File: src/rtl/botao_cond.sv
// Pedestrian button conditioner: synchronizes and debounces a raw button, then
// runs an IDLE/PENDING/COOLDOWN handshake that drives the semaforo bt input.
module botao_cond #(
  parameter int unsigned DEBOUNCE = 4,
  parameter int unsigned COOLDOWN = 8
) (
  input  logic       clk,
  input  logic       rst,
  input  logic       btn_raw,
  input  logic       ack,
  output logic       bt,
  output logic [1:0] estado
);

  typedef enum logic [1:0] {
    S_IDLE     = 2'b00,
    S_PENDING  = 2'b01,
    S_COOLDOWN = 2'b10,
    S_ILLEGAL  = 2'b11
  } state_e;

  localparam logic [7:0] DB_LAST      = 8'(DEBOUNCE - 1);
  localparam logic [7:0] CD_LAST      = 8'(COOLDOWN - 1);
  localparam bit         HAS_COOLDOWN = (COOLDOWN != 0);

  logic       s1_q, s2_q;
  logic       btn_s;
  logic       btn_db_q, btn_db_d;
  logic [7:0] cnt_q, cnt_d;
  logic       press;

  state_e     state_q, state_d;
  logic [7:0] ccnt_q, ccnt_d;
  logic       bt_q, bt_d;

  assign btn_s = s2_q;

  // NOTE: sequential state uses non-blocking assignments so every flop samples
  // pre-edge values; blocking here would collapse the synchronizer into one flop.
  always_ff @(posedge clk or negedge rst) begin
    if (!rst) begin
      s1_q     <= 1'b0;
      s2_q     <= 1'b0;
      btn_db_q <= 1'b0;
      cnt_q    <= '0;
    end else begin
      s1_q     <= btn_raw;
      s2_q     <= s1_q;
      btn_db_q <= btn_db_d;
      cnt_q    <= cnt_d;
    end
  end

  // NOTE: defaults first in every always_comb so no path leaves an output
  // unassigned, which would otherwise infer a latch.
  always_comb begin
    btn_db_d = btn_db_q;
    cnt_d    = cnt_q;
    if (btn_s == btn_db_q) begin
      cnt_d = '0;
    end else if (cnt_q == DB_LAST) begin
      btn_db_d = btn_s;
      cnt_d    = '0;
    end else begin
      cnt_d = cnt_q + 8'd1;
    end
  end

  // Rising acceptance of the debounced level; a held button yields it only once.
  assign press = btn_s & ~btn_db_q & (cnt_q == DB_LAST);

  always_ff @(posedge clk or negedge rst) begin
    if (!rst) begin
      state_q <= S_IDLE;
      ccnt_q  <= '0;
      bt_q    <= 1'b0;
    end else begin
      state_q <= state_d;
      ccnt_q  <= ccnt_d;
      bt_q    <= bt_d;
    end
  end

  always_comb begin
    state_d = state_q;
    ccnt_d  = ccnt_q;
    case (state_q)
      S_IDLE: begin
        if (press) state_d = S_PENDING;
      end
      S_PENDING: begin
        // ack takes priority; a press arriving on the same edge is dropped
        if (ack) begin
          if (HAS_COOLDOWN) begin
            state_d = S_COOLDOWN;
            ccnt_d  = '0;
          end else begin
            state_d = S_IDLE;
          end
        end
      end
      S_COOLDOWN: begin
        ccnt_d = ccnt_q + 8'd1;
        if (ccnt_q == CD_LAST) state_d = S_IDLE;
      end
      default: state_d = S_IDLE;
    endcase
  end

  // bt is registered from the next state so it moves together with estado.
  always_comb begin
    bt_d = (state_d == S_PENDING);
  end

  assign bt     = bt_q;
  assign estado = state_q;

endmodule
File: config.mk
export PLATFORM = ihp-sg13g2
export DESIGN_NAME = botao_cond
export DESIGN_NICKNAME = d
export VERILOG_FILES = /design/src/rtl/botao_cond.sv
export SDC_FILE = /design/constraint.sdc
export NUM_CORES = 1
export LEC_CHECK = 0
export BUFFER_PORTS_ARGS = -buffer_cell sg13g2_buf_2
export CAP_MARGIN = 20
export CORE_MARGIN = 20
export CORE_UTILIZATION = 38
export DETAILED_ROUTE_END_ITERATION = 16
export GPL_ROUTABILITY_DRIVEN = 1
export RECOVER_POWER = 25
export SLEW_MARGIN = 20
export SYNTH_ARGS = -nofsm -noshare
export SYNTH_HDL_FRONTEND = slang
export SYNTH_SLANG_ARGS = --single-unit
File: constraint.sdc
create_clock -name clk -period 1.2 [get_ports clk]
set_clock_uncertainty 0.2 [all_clocks]
set_input_delay 0.18 -clock clk [delete_from_list [all_inputs] [get_ports clk]]
set_output_delay 0.18 -clock clk [all_outputs]
set_load 0.01 [all_outputs]
### After elaboration in Yosys (flattened, before gate mapping)

Cells that the tools add are included.
W data, S select, Z words.

* output and inout port bits: 3
* flip-flop bits (word level): 22

* reductions and logical operators: 4
* equal/unequal tests: 7
* add/subtract/negate cells: 2
* mux-type cells: 8
* bitwise logic cells: 4

Operators by type and width (count)
* $mux W8: 3
* $add A8 B1 Y8 const B: 2
* $pmux W8 S2: 1
* $eq A8 B2 Y1 const B: 1
* $eq A8 B3 Y1 const B: 1
* $mux W2: 3
* $pmux W2 S3: 1
* $eq A2 B1 Y1 const B: 2
* $reduce_and A2 Y1: 2
* $and A1 B1 Y1: 2
* $eq A2 B2 Y1 const B: 1
* $logic_not A2 Y1: 1
* $ne A2 B2 Y1 const B: 1
* $not A1 Y1: 2
* $reduce_bool A2 Y1: 1
* $eq A1 B1 Y1: 1

### Depth between registers and ports, before layout

Gate-level depths: netlist (run 1).

* depth after elaboration: 6
* mapped depth: 4

### Worst setup path after synthesis (run 1)

No wires, ideal clock.

* path type: register to register
* start point: register, netlist name bt
* end point: register ccnt_q[6]
* library setup time: 0.117 ns
* arrival time: 0.793 ns
* clock period less this slack: 1.109 ns
* required time: 0.883 ns
* setup slack: 0.091 ns
* cell stages (with the launch flop): 5
* path buffers: 0
* path through: dfrbpq_1 nand2b_2 nor4_2 xor2_1 and2_1

RTL lines
* to (signal assigned): line 79 `ccnt_q <= ccnt_d;`
* to (decl): line 33 `logic [7:0] ccnt_q, ccnt_d;`

### Worst setup path in the final report (run 1)

* start point: input port ack
* end point: register ccnt_q[1]

* cells in the longest elaborated chain, start to end: 2

Ends and longest elaborated chain
* from (decl): line 10 `input logic ack,`
* $ne A2 B2 Y1 (no line)
* $reduce_and A2 Y1 (no line)

No other way between the ends.
A chain may end at the register's enable or synchronous reset.

==> results of run 1 <==
==> timing repair <==
item / in CTS / in global routing
setup buffers: 0 / 0
hold endpoints to repair: 2 / 0
hold buffers: 2 / 0
==> power groups by stage <==
stage / Clock (mW) / Sequential (mW) / Combinational (mW)
6_report: 0.243 / 1.28 / 0.374
5_1_grt: 0.281 / 1.30 / 0.423
4_1_cts: 0.253 / 1.28 / 0.378
3_5_place_dp: 0 / 1.30 / 0.367
3_3_place_gp: 0 / 1.29 / 0.369
2_1_floorplan: 0 / 1.29 / 0.251
==> logic make-up after synthesis <==
| logic type | after synthesis | share of synthesized area (%) |
|---|---|---|
| buf+inv | 4 | 1.35 |
| compound gates | 15 | 8.29 |
| mux | 1 | 1.04 |
| simple gates | 44 | 23.1 |
| xor+xnor | 9 | 7.46 |
| flops | 21 | 58.8 |
==> per-stage QoR <==
stage	cells	cell area, µm²	utilization, %	power, mW	setup WS (ns)
global route	116	1940	44.7	2.00	0.0000631
global placement	106	1850	42.6	1.66	0.108
detailed placement	106	1850	42.6	1.66	0.0839
floorplan	94	1750	-	1.54	0.0909
finish	116	1940	44.7	1.90	0.0637
CTS	116	1950	44.8	1.91	0.0669
==> cells in the mapped netlist (all sizes together) <==
master and number:
dfrbpq 21, nor2 12, nand2 9, a21oi 7
xor2 6, o21ai 5, nand2b 4, nand3 4
inv 3, nor4 3, xnor2 3, a21o 2
and2 2, nand3b 2, nand4 2, nor2b 2
nor3 2, a22oi 1, and4 1, buf 1
mux2 1, or4 1
==> per-layer routing <==
layer   global-route usage (%)  share of wire [%]  vias to the layer above
Metal5                       0                  0                        -
Metal2                    8.29                 54                      330
Metal3                    5.67                 46                        2
Metal1                       -                  -                      381
Metal4                       0               0.53                        0
==> worst reg2reg max path, stage delays in order (launching register included) <==
cell,delay [ns]
dfrbpq_1,0.22
nor4_1,0.18
nand2b_1,0.12
nor2b_1,0.13
mux2_1,0.19
==> flip-flops by register name, indices dropped and copies added (netlist names) <==
register,cells
cnt_q,8
btn_db_q,1
estado,1
bt,1
ccnt_q,8
s1_q,1
btn_s,1
==> layout make-up <==
class | count | area (µm²) | share of cell area [%]
clock buffer | 5 | 45.4 | 2.33
clock inverter | 3 | 16.3 | 0.840
inverter | 3 | 16.3 | 0.840
multi-input combinational | 69 | 699 | 35.9
sequential | 21 | 1030 | 52.9
timing repair buffer | 15 | 138 | 7.10
==> worst paths after layout <==
kind / startpoint / end / slack [ns] / cells after the start
setup / recovery: ack / ccnt_q[1]$_DFFE_PN0P_ / 0.06 / 6
hold / removal: s1_q$_DFF_PN0_ / btn_s$_DFF_PN0_ / 0.004 / 0
setup reg to reg: cnt_q[5]$_DFF_PN0_ / btn_db_q$_DFFE_PN0P_ / 0.06 / 4
hold reg to reg: s1_q$_DFF_PN0_ / btn_s$_DFF_PN0_ / 0.004 / 0
max in group asynchronous: rst / ccnt_q[3]$_DFFE_PN0P_ / 0.42 / 2
min in group asynchronous: rst / btn_db_q$_DFFE_PN0P_ / 0.12 / 1
==> results.cfg, run 1 <==
[setup_path]
cp_data_required_time_ns = 1.08
max_stage_delay_ns = 0.34
path_common_cell = o21ai_1
critPathBufInv = 2
crit_fanout = 5
worstSetupPathType = in -> reg
crit_slowest_cell = dlygate4sd3_1
crit_chain = dlygate4sd3_1 -> buf_2 -> nand3b_1 -> and2_1 -> o21ai_1 -> o21ai_1
endpoint_kind = register
arrival_ns = 1.02
path_delay_family = buffers and inverters
cp-start-kind = input pin

[layout]
fill_cells = 262
diodes = 0
drive_above_1_share_pct = 11.2
layout_common_cells = 21 x dfrbpq_1, 12 x nor2_1, 11 x buf_2
syn_to_final_growth_pct = 11.0
fin_nets = 119
final_common_cell = dfrbpq_1

[routing]
ant_nets = 0
drt-metal2-wl_mm = 1.32
drt-vias-per-instance = 6.15
drt_iter0_drc = 19
dr_wl_metal4_um = 13
drt-total-wl_mm = 2.44
route.detailed.drc = 0
dr.pass1.iters = 4
metal3WireLength_mm = 1.11
wl_per_cell_um = 21.1
vias = 713

[grt]
overflow = 0
grt_antenna_before_repair = 0
grt_pass1_wl_mm = 4.21
grt_pass1_vias = 765
track_usage_pct = 3.41
grt_max_degree = 9

[power_and_ir_drop]
p_sw_mw = 0.457
internal_power_mw = 1.44
power.share.switching_pct = 24.1
p_leak_nw = 158
seqPwrFrac_pct = 67.5
ir_drop_uv = 6760
p_clk_share_pct = 12.8
power_density_mw_per_mm2 = 976
comb_power_share_pct = 19.7

[sta]
rsz0062_at_grt = no
hold_ws_ns = 0.00371
worst_slew_pin_slew_ns = 0.327
finalHoldViolCount = 0
setup_viol = 0
final-max-slew-violation-count = 0
maxSlewHeadroom_pct = 87.0
timing.final.crit_share_pct = 94.7
min_period_ns = 1.14
fanout_violations = 0
clock.fmax_mhz = 880
setup-tns-final_ns = 0

[clocking]
clkTransAtPathRegs_ns = 0.06
clockRootBuffer = buf_2
cts.sinks = 21
cts_tree = built
clk_latency_ns = 0.19
cts-htree-levels = 2
ctsLongestPathBuffers = 2
cts_buffers = 5
cts_resized = 0

[synthesis]
synth_seq_area_share_pct = 58.8
yosys.area.top_type_share_pct = 58.8
yosysWarnings = 1
synth_area_per_cell_um2 = 18.6
synth_area_leaders = dfrbpq_1 59%, nor2_1 5.0%, xor2_1 5.0%, nand2_1 3.7%, a21oi_1 3.6%
synth_top_cell_by_area = dfrbpq_1
ys_ff_latch = 21
synth_area_mm2 = 0.00175
syn-instance-count = 94
synthesis.nets = 98
yosysUniqueCellTypes = 24

[die]
dieArea_mm2 = 0.0116
die_width_um = 108
die_h_um = 108
tap_cells = 0
core_area_mm2 = 0.00435
start_util_pct = 40.3
rows = 17
ios = 7

[place]
gp_congestion = 0.474
dp_hpwl_mm = 1.83
port_buffers = 6

[min_path]
hold_path.class = reg -> reg

[outcome]
status = finished, final reports clean

[run]
maxCapViolations = 0
(Power assumes the default switching activity.)
==> run 2: changes to the inputs <==
- clock period: 1.2 -> 1.32 ns (I/O delays scaled with it)
==> run 2 against run 1 <==
  * Sequential share of layout area increased by 0.85 points
  * Worst setup slack better by 0.070 ns
  * Power decreased by 10%
  * Die area did not move
==> results.cfg, run 2 (same netlist as run 1, synthesis figures left out) <==
[grt]
overflow = 0
grt_pass1_wl_mm = 4.15
track_usage_pct = 3.49
grt_antenna_before_repair = 0
grt_max_degree = 9
grt_pass1_vias = 735

[place]
gp_congestion = 0.474
pre_cts_ws_ns = 0.148
port_buffers = 6
place_area_mm2 = 0.00182
dp.cells = 102
dp_hpwl_mm = 1.84

[min_path]
hold_path.class = reg -> reg
min-delay-start = s1_q$_DFF_PN0_

[sta]
fanout_violations = 0
rsz0062_at_grt = no
clock.fmax_mhz = 843
worst_slack_ns = 0.134
setup_viol = 0
final-max-slew-violation-count = 0
finalHoldViolCount = 0
min_period_ns = 1.19
hold_ws_ns = 0.00312
worst_slew_pin_slew_ns = 0.313
setup-tns-final_ns = 0
timing.final.crit_share_pct = 89.9
maxSlewHeadroom_pct = 87.5

[layout]
drive_above_1_share_pct = 10.7
final_cells = 112
fin_nets = 115
syn_to_final_growth_pct = 9.22
diodes = 0
top_regs = ccnt_q (8), cnt_q (8)
postLayoutCoreUtil_pct = 44.0
layout_common_cells = 21 x dfrbpq_1, 12 x nor2_1, 10 x buf_2
final_common_cell = dfrbpq_1
final_area_mm2 = 0.00191

[clocking]
ctsLongestPathBuffers = 2
cts-htree-levels = 2
clkTransAtPathRegs_ns = 0.06
cts_tree = built
cts_buffers = 5
cts_resized = 0
clockRootBuffer = buf_2
clk_latency_ns = 0.20
cts.sinks = 21

[setup_path]
worstSetupPathType = reg -> reg
cp-start-kind = register
critPathLaunch = bt$_DFF_PN0_
endpoint_kind = register
cp_data_required_time_ns = 1.21
crit_fanout = 7
rr_startpoint = bt$_DFF_PN0_
arrival_ns = 1.07

[routing]
drt-vias-per-instance = 6.15
drt-total-wl_mm = 2.47
ant_nets = 0
drt_iter0_drc = 37
dr.pass1.iters = 4
vias = 689
wl_per_cell_um = 22.1
route.detailed.drc = 0

[power_and_ir_drop]
ir_drop_uv = 3330
power_density_mw_per_mm2 = 892
power_mw = 1.71
p_leak_nw = 159

[outcome]
status = finished, final reports clean

[die]
core_area_mm2 = 0.00435
ios = 7
dieArea_mm2 = 0.0116
tap_cells = 0
start_util_pct = 40.3
die_width_um = 108
die_h_um = 108
rows = 17

[run]
maxCapViolations = 0
==> run 2: cell count changes in the layout (fill, tap and decap cells not counted) <==
cell,change
buf_2,-1
buf_1,-3
==> run 2: per-layer routing <==
layer | global-route usage, % | routed length [µm] | up-vias
Metal5 | 0 | 0 | -
Metal4 | 0 | 29 | 0
Metal3 | 6.02 | 1210 | 6
Metal2 | 8.16 | 1230 | 311
Metal1 | - | - | 372
==> run 2: worst max-delay path: stages (launching register included) <==
cell and delay, ns:
dfrbpq_1 0.24, nand2b_2 0.19, nor4_2 0.22, xor2_1 0.14, and2_1 0.09
==> run 2: path summary, 6_finish.rpt <==
path	end	slack, ns	cells past startpoint
max reg2reg	ccnt_q[6]$_DFFE_PN0P_	0.13	4
min reg2reg	btn_s$_DFF_PN0_	0.003	0
min in group asynchronous	ccnt_q[0]$_DFFE_PN0P_	0.11	1
max in group asynchronous	bt$_DFF_PN0_	0.52	2
min	btn_s$_DFF_PN0_	0.003	0
max	ccnt_q[6]$_DFFE_PN0P_	0.13	4
==> run 2: repair_timing <==
item	in CTS	in global routing
hold buffers	2	0
hold endpoints to repair	2	0
endpoints found under the setup margin	0	0
setup buffers	0	0
==> run 2: report_power, final <==
group	internal, mW	switching, mW	total, mW
sequential	1.07	0.106	1.18
combinational	0.143	0.165	0.308
clock	0.0824	0.138	0.221
==> run 2: area by class of cell <==
cell class | count | area, µm²
fillers | 264 | 2440
inverters | 3 | 16.3
repair buffers | 11 | 107
clock buffers | 5 | 45.4
multi-input cells | 69 | 699
flip-flops and latches | 21 | 1030
clock inverters | 3 | 16.3
==> run 3: changes to the inputs <==
- ABC_AREA: unset -> 1
- BUFFER_PORTS_ARGS: -buffer_cell sg13g2_buf_2 -> unset
- DONT_BUFFER_PORTS: unset -> 1
==> run 3 against run 2 <==
  * Wire length is 11% higher
  * Combinational power is 2% higher
  * Via count is 17% higher
  * Flip-flop and latch count stayed put
  * Utilization is 0.10 points higher
  * Critical path type is now in -> async
  * Worst setup slack worse by 0.084 ns
==> results.cfg, run 3 <==
[outcome]
status = finished, final reports clean

[synthesis]
synthSimpleGateAreaFrac_pct = 29.3
ys.flop_type = dfrbpq_1
synth-xor-area-share_pct = 0.811
yosysUniqueCellTypes = 18
synth_seq_area_share_pct = 57.4
yosysMostFrequentCell = dfrbpq_1
yosysWarnings = 1
synth_area_per_cell_um2 = 15.6
synth_area_mm2 = 0.00179
synth_area_leaders = dfrbpq_1 57%, inv_1 6.1%, nor2_1 6.1%, nand2_1 5.7%, nand3_1 4.6%
syn-instance-count = 115
synth_compound_area_share_pct = 5.57
synth_top_cell_by_area = dfrbpq_1
synth_comb_area_leader = simple AND/OR/NAND/NOR gates
synthTopCellsByCount = 21 x dfrbpq_1, 20 x inv_1, 15 x nor2_1
synthesis.nets = 119
yosys.area.top_type_share_pct = 57.4
synthMuxAreaShare_pct = 0
ys_ff_latch = 21

[place]
dp_hpwl_mm = 1.81
dp.cells = 115
place_area_mm2 = 0.00179
port_buffers = 0
gp_congestion = 0.480

[layout]
fin_nets = 133
final_cells = 130
postLayoutCoreUtil_pct = 44.1
layout_common_cells = 23 x inv_1, 21 x dfrbpq_1, 15 x nor2_1
final_common_cell = inv_1
diodes = 0
drive_above_1_share_pct = 7.69
top_regs = ccnt_q (8), cnt_q (8)
syn_to_final_growth_pct = 7.80
final_area_mm2 = 0.00193

[sta]
setup-tns-final_ns = 0
final-max-slew-violation-count = 0
clock.fmax_mhz = 787
worst_slew_pin_slew_ns = 0.284
setup_viol = 0
min_period_ns = 1.27
timing.final.crit_share_pct = 96.2
finalHoldViolCount = 0
rsz0062_at_grt = no
hold_ws_ns = 0.00212
maxSlewHeadroom_pct = 88.7
fanout_violations = 0

[setup_path]
r2r_slack_ns = 0.11
rr_startpoint = cnt_q[0]$_DFF_PN0_
endpoint_kind = asynchronous set/reset pin
path_delay_family = buffers and inverters
arrival_ns = 1.09
cp-start-kind = input pin
crit_slowest_cell = dlygate4sd3_1
crit_fanout = 8
r2r.worst_path.cells = 5
r2r-end = cnt_q[7]$_DFF_PN0_
crit_chain = dlygate4sd3_1 -> buf_1 -> buf_1 -> buf_1
path_common_cell = buf_1
cp_data_required_time_ns = 1.14
worstSetupPathType = in -> async
critPathBufInv = 4
max_stage_delay_ns = 0.35

[min_path]
hold_path_depth = 0
hold_path.class = reg -> reg
min-delay-start = s1_q$_DFF_PN0_
whs_endpoint = btn_s$_DFF_PN0_

[routing]
route.detailed.drc = 0
drt-total-wl_mm = 2.73
dr.pass1.iters = 4
ant_nets = 0
drt_iter0_drc = 66
vias = 804
drt-vias-per-instance = 6.18
wl_per_cell_um = 21.0

[clocking]
cts.sinks = 21
clockRootBuffer = buf_2
cts_resized = 0
ctsLongestPathBuffers = 2
clk_latency_ns = 0.20
cts_tree = built
cts-htree-levels = 2
clkTransAtPathRegs_ns = 0.07
cts_buffers = 5

[grt]
grt_use_metal2_pct = 8.29
metal3_usage_pct = 5.32
grt_max_degree = 22
use_metal4_pct = 0
overflow = 0
grt_antenna_before_repair = 0
grt_pass1_vias = 786
grt.busiest_layer = Metal2
grt_pass1_wl_mm = 4.33
track_usage_pct = 3.31

[die]
rows = 17
core_area_mm2 = 0.00438
die_width_um = 109
dieArea_mm2 = 0.0118
tap_cells = 0
die_h_um = 109
start_util_pct = 40.9
ios = 7

[run]
maxCapViolations = 0

[power_and_ir_drop]
power_density_mw_per_mm2 = 891
p_leak_nw = 159
ir_drop_uv = 5190
==> run 3: cell count changes in the layout (fill, tap and decap cells not counted), moves of 3 or more <==
cell,change
nor2_1,+3
inv_1,+17
a21oi_1,-3
nand2_1,+5
xor2_1,-6
nor3_1,+6
nand3_1,+5
buf_2,-5
==> run 3: worst max path at each step <==
stage          cells after the start                  start                    end
2_1_floorplan                      5     cnt_q[0]$_DFF_PN0_     cnt_q[7]$_DFF_PN0_
3_3_place_gp                       6  ccnt_q[0]$_DFFE_PN0P_  ccnt_q[7]$_DFFE_PN0P_
3_5_place_dp                       5     cnt_q[0]$_DFF_PN0_     cnt_q[7]$_DFF_PN0_
4_1_cts                            1                    rst     cnt_q[6]$_DFF_PN0_
5_1_grt                            4                    rst        btn_s$_DFF_PN0_
6_report                           4                    rst        btn_s$_DFF_PN0_
==> run 3: repair_timing <==
item	in CTS	in global routing
hold endpoints to repair	23	0
hold buffers	3	0
setup buffers	0	0
==> run 3: cell type report <==
class | count | area, µm²
Fill cell | 269 | 2450
Sequential cell | 21 | 1030
Multi-Input combinational cell | 72 | 639
Inverter | 21 | 116
Timing Repair Buffer | 8 | 85.3
Clock buffer | 5 | 45.4
Clock inverter | 3 | 16.3
==> run 3: report_power, final <==
| group | internal, mW | total, mW | switching (mW) |
|---|---|---|---|
| combinational | 0.110 | 0.313 | 0.203 |
| sequential | 1.09 | 1.18 | 0.0921 |
| clock | 0.0827 | 0.229 | 0.146 |
| total | 1.28 | 1.72 | 0.441 |
==> run 3: logic make-up after synthesis <==
logic type             count (synthesis)
AO/OA/AOI/OAI                         11
XOR/XNOR                               1
buffers and inverters                 22
flip-flops                            21
AND/OR/NAND/NOR                       60
==> run 3: stage by stage <==
stage / total power [mW] / setup WS (ns)
3_5_place_dp: 1.49 / 0.164
5_1_grt: 1.81 / 0.0252
4_1_cts: 1.72 / 0.0913
2_1_floorplan: 1.41 / 0.304
6_report: 1.72 / 0.0496
3_3_place_gp: 1.48 / 0.197
==> run 3: per-layer routing <==
layer,vias up,wire length [µm]
Metal1,417,-
Metal2,369,1400
Metal3,18,1270
Metal4,0,62
Metal5,-,0
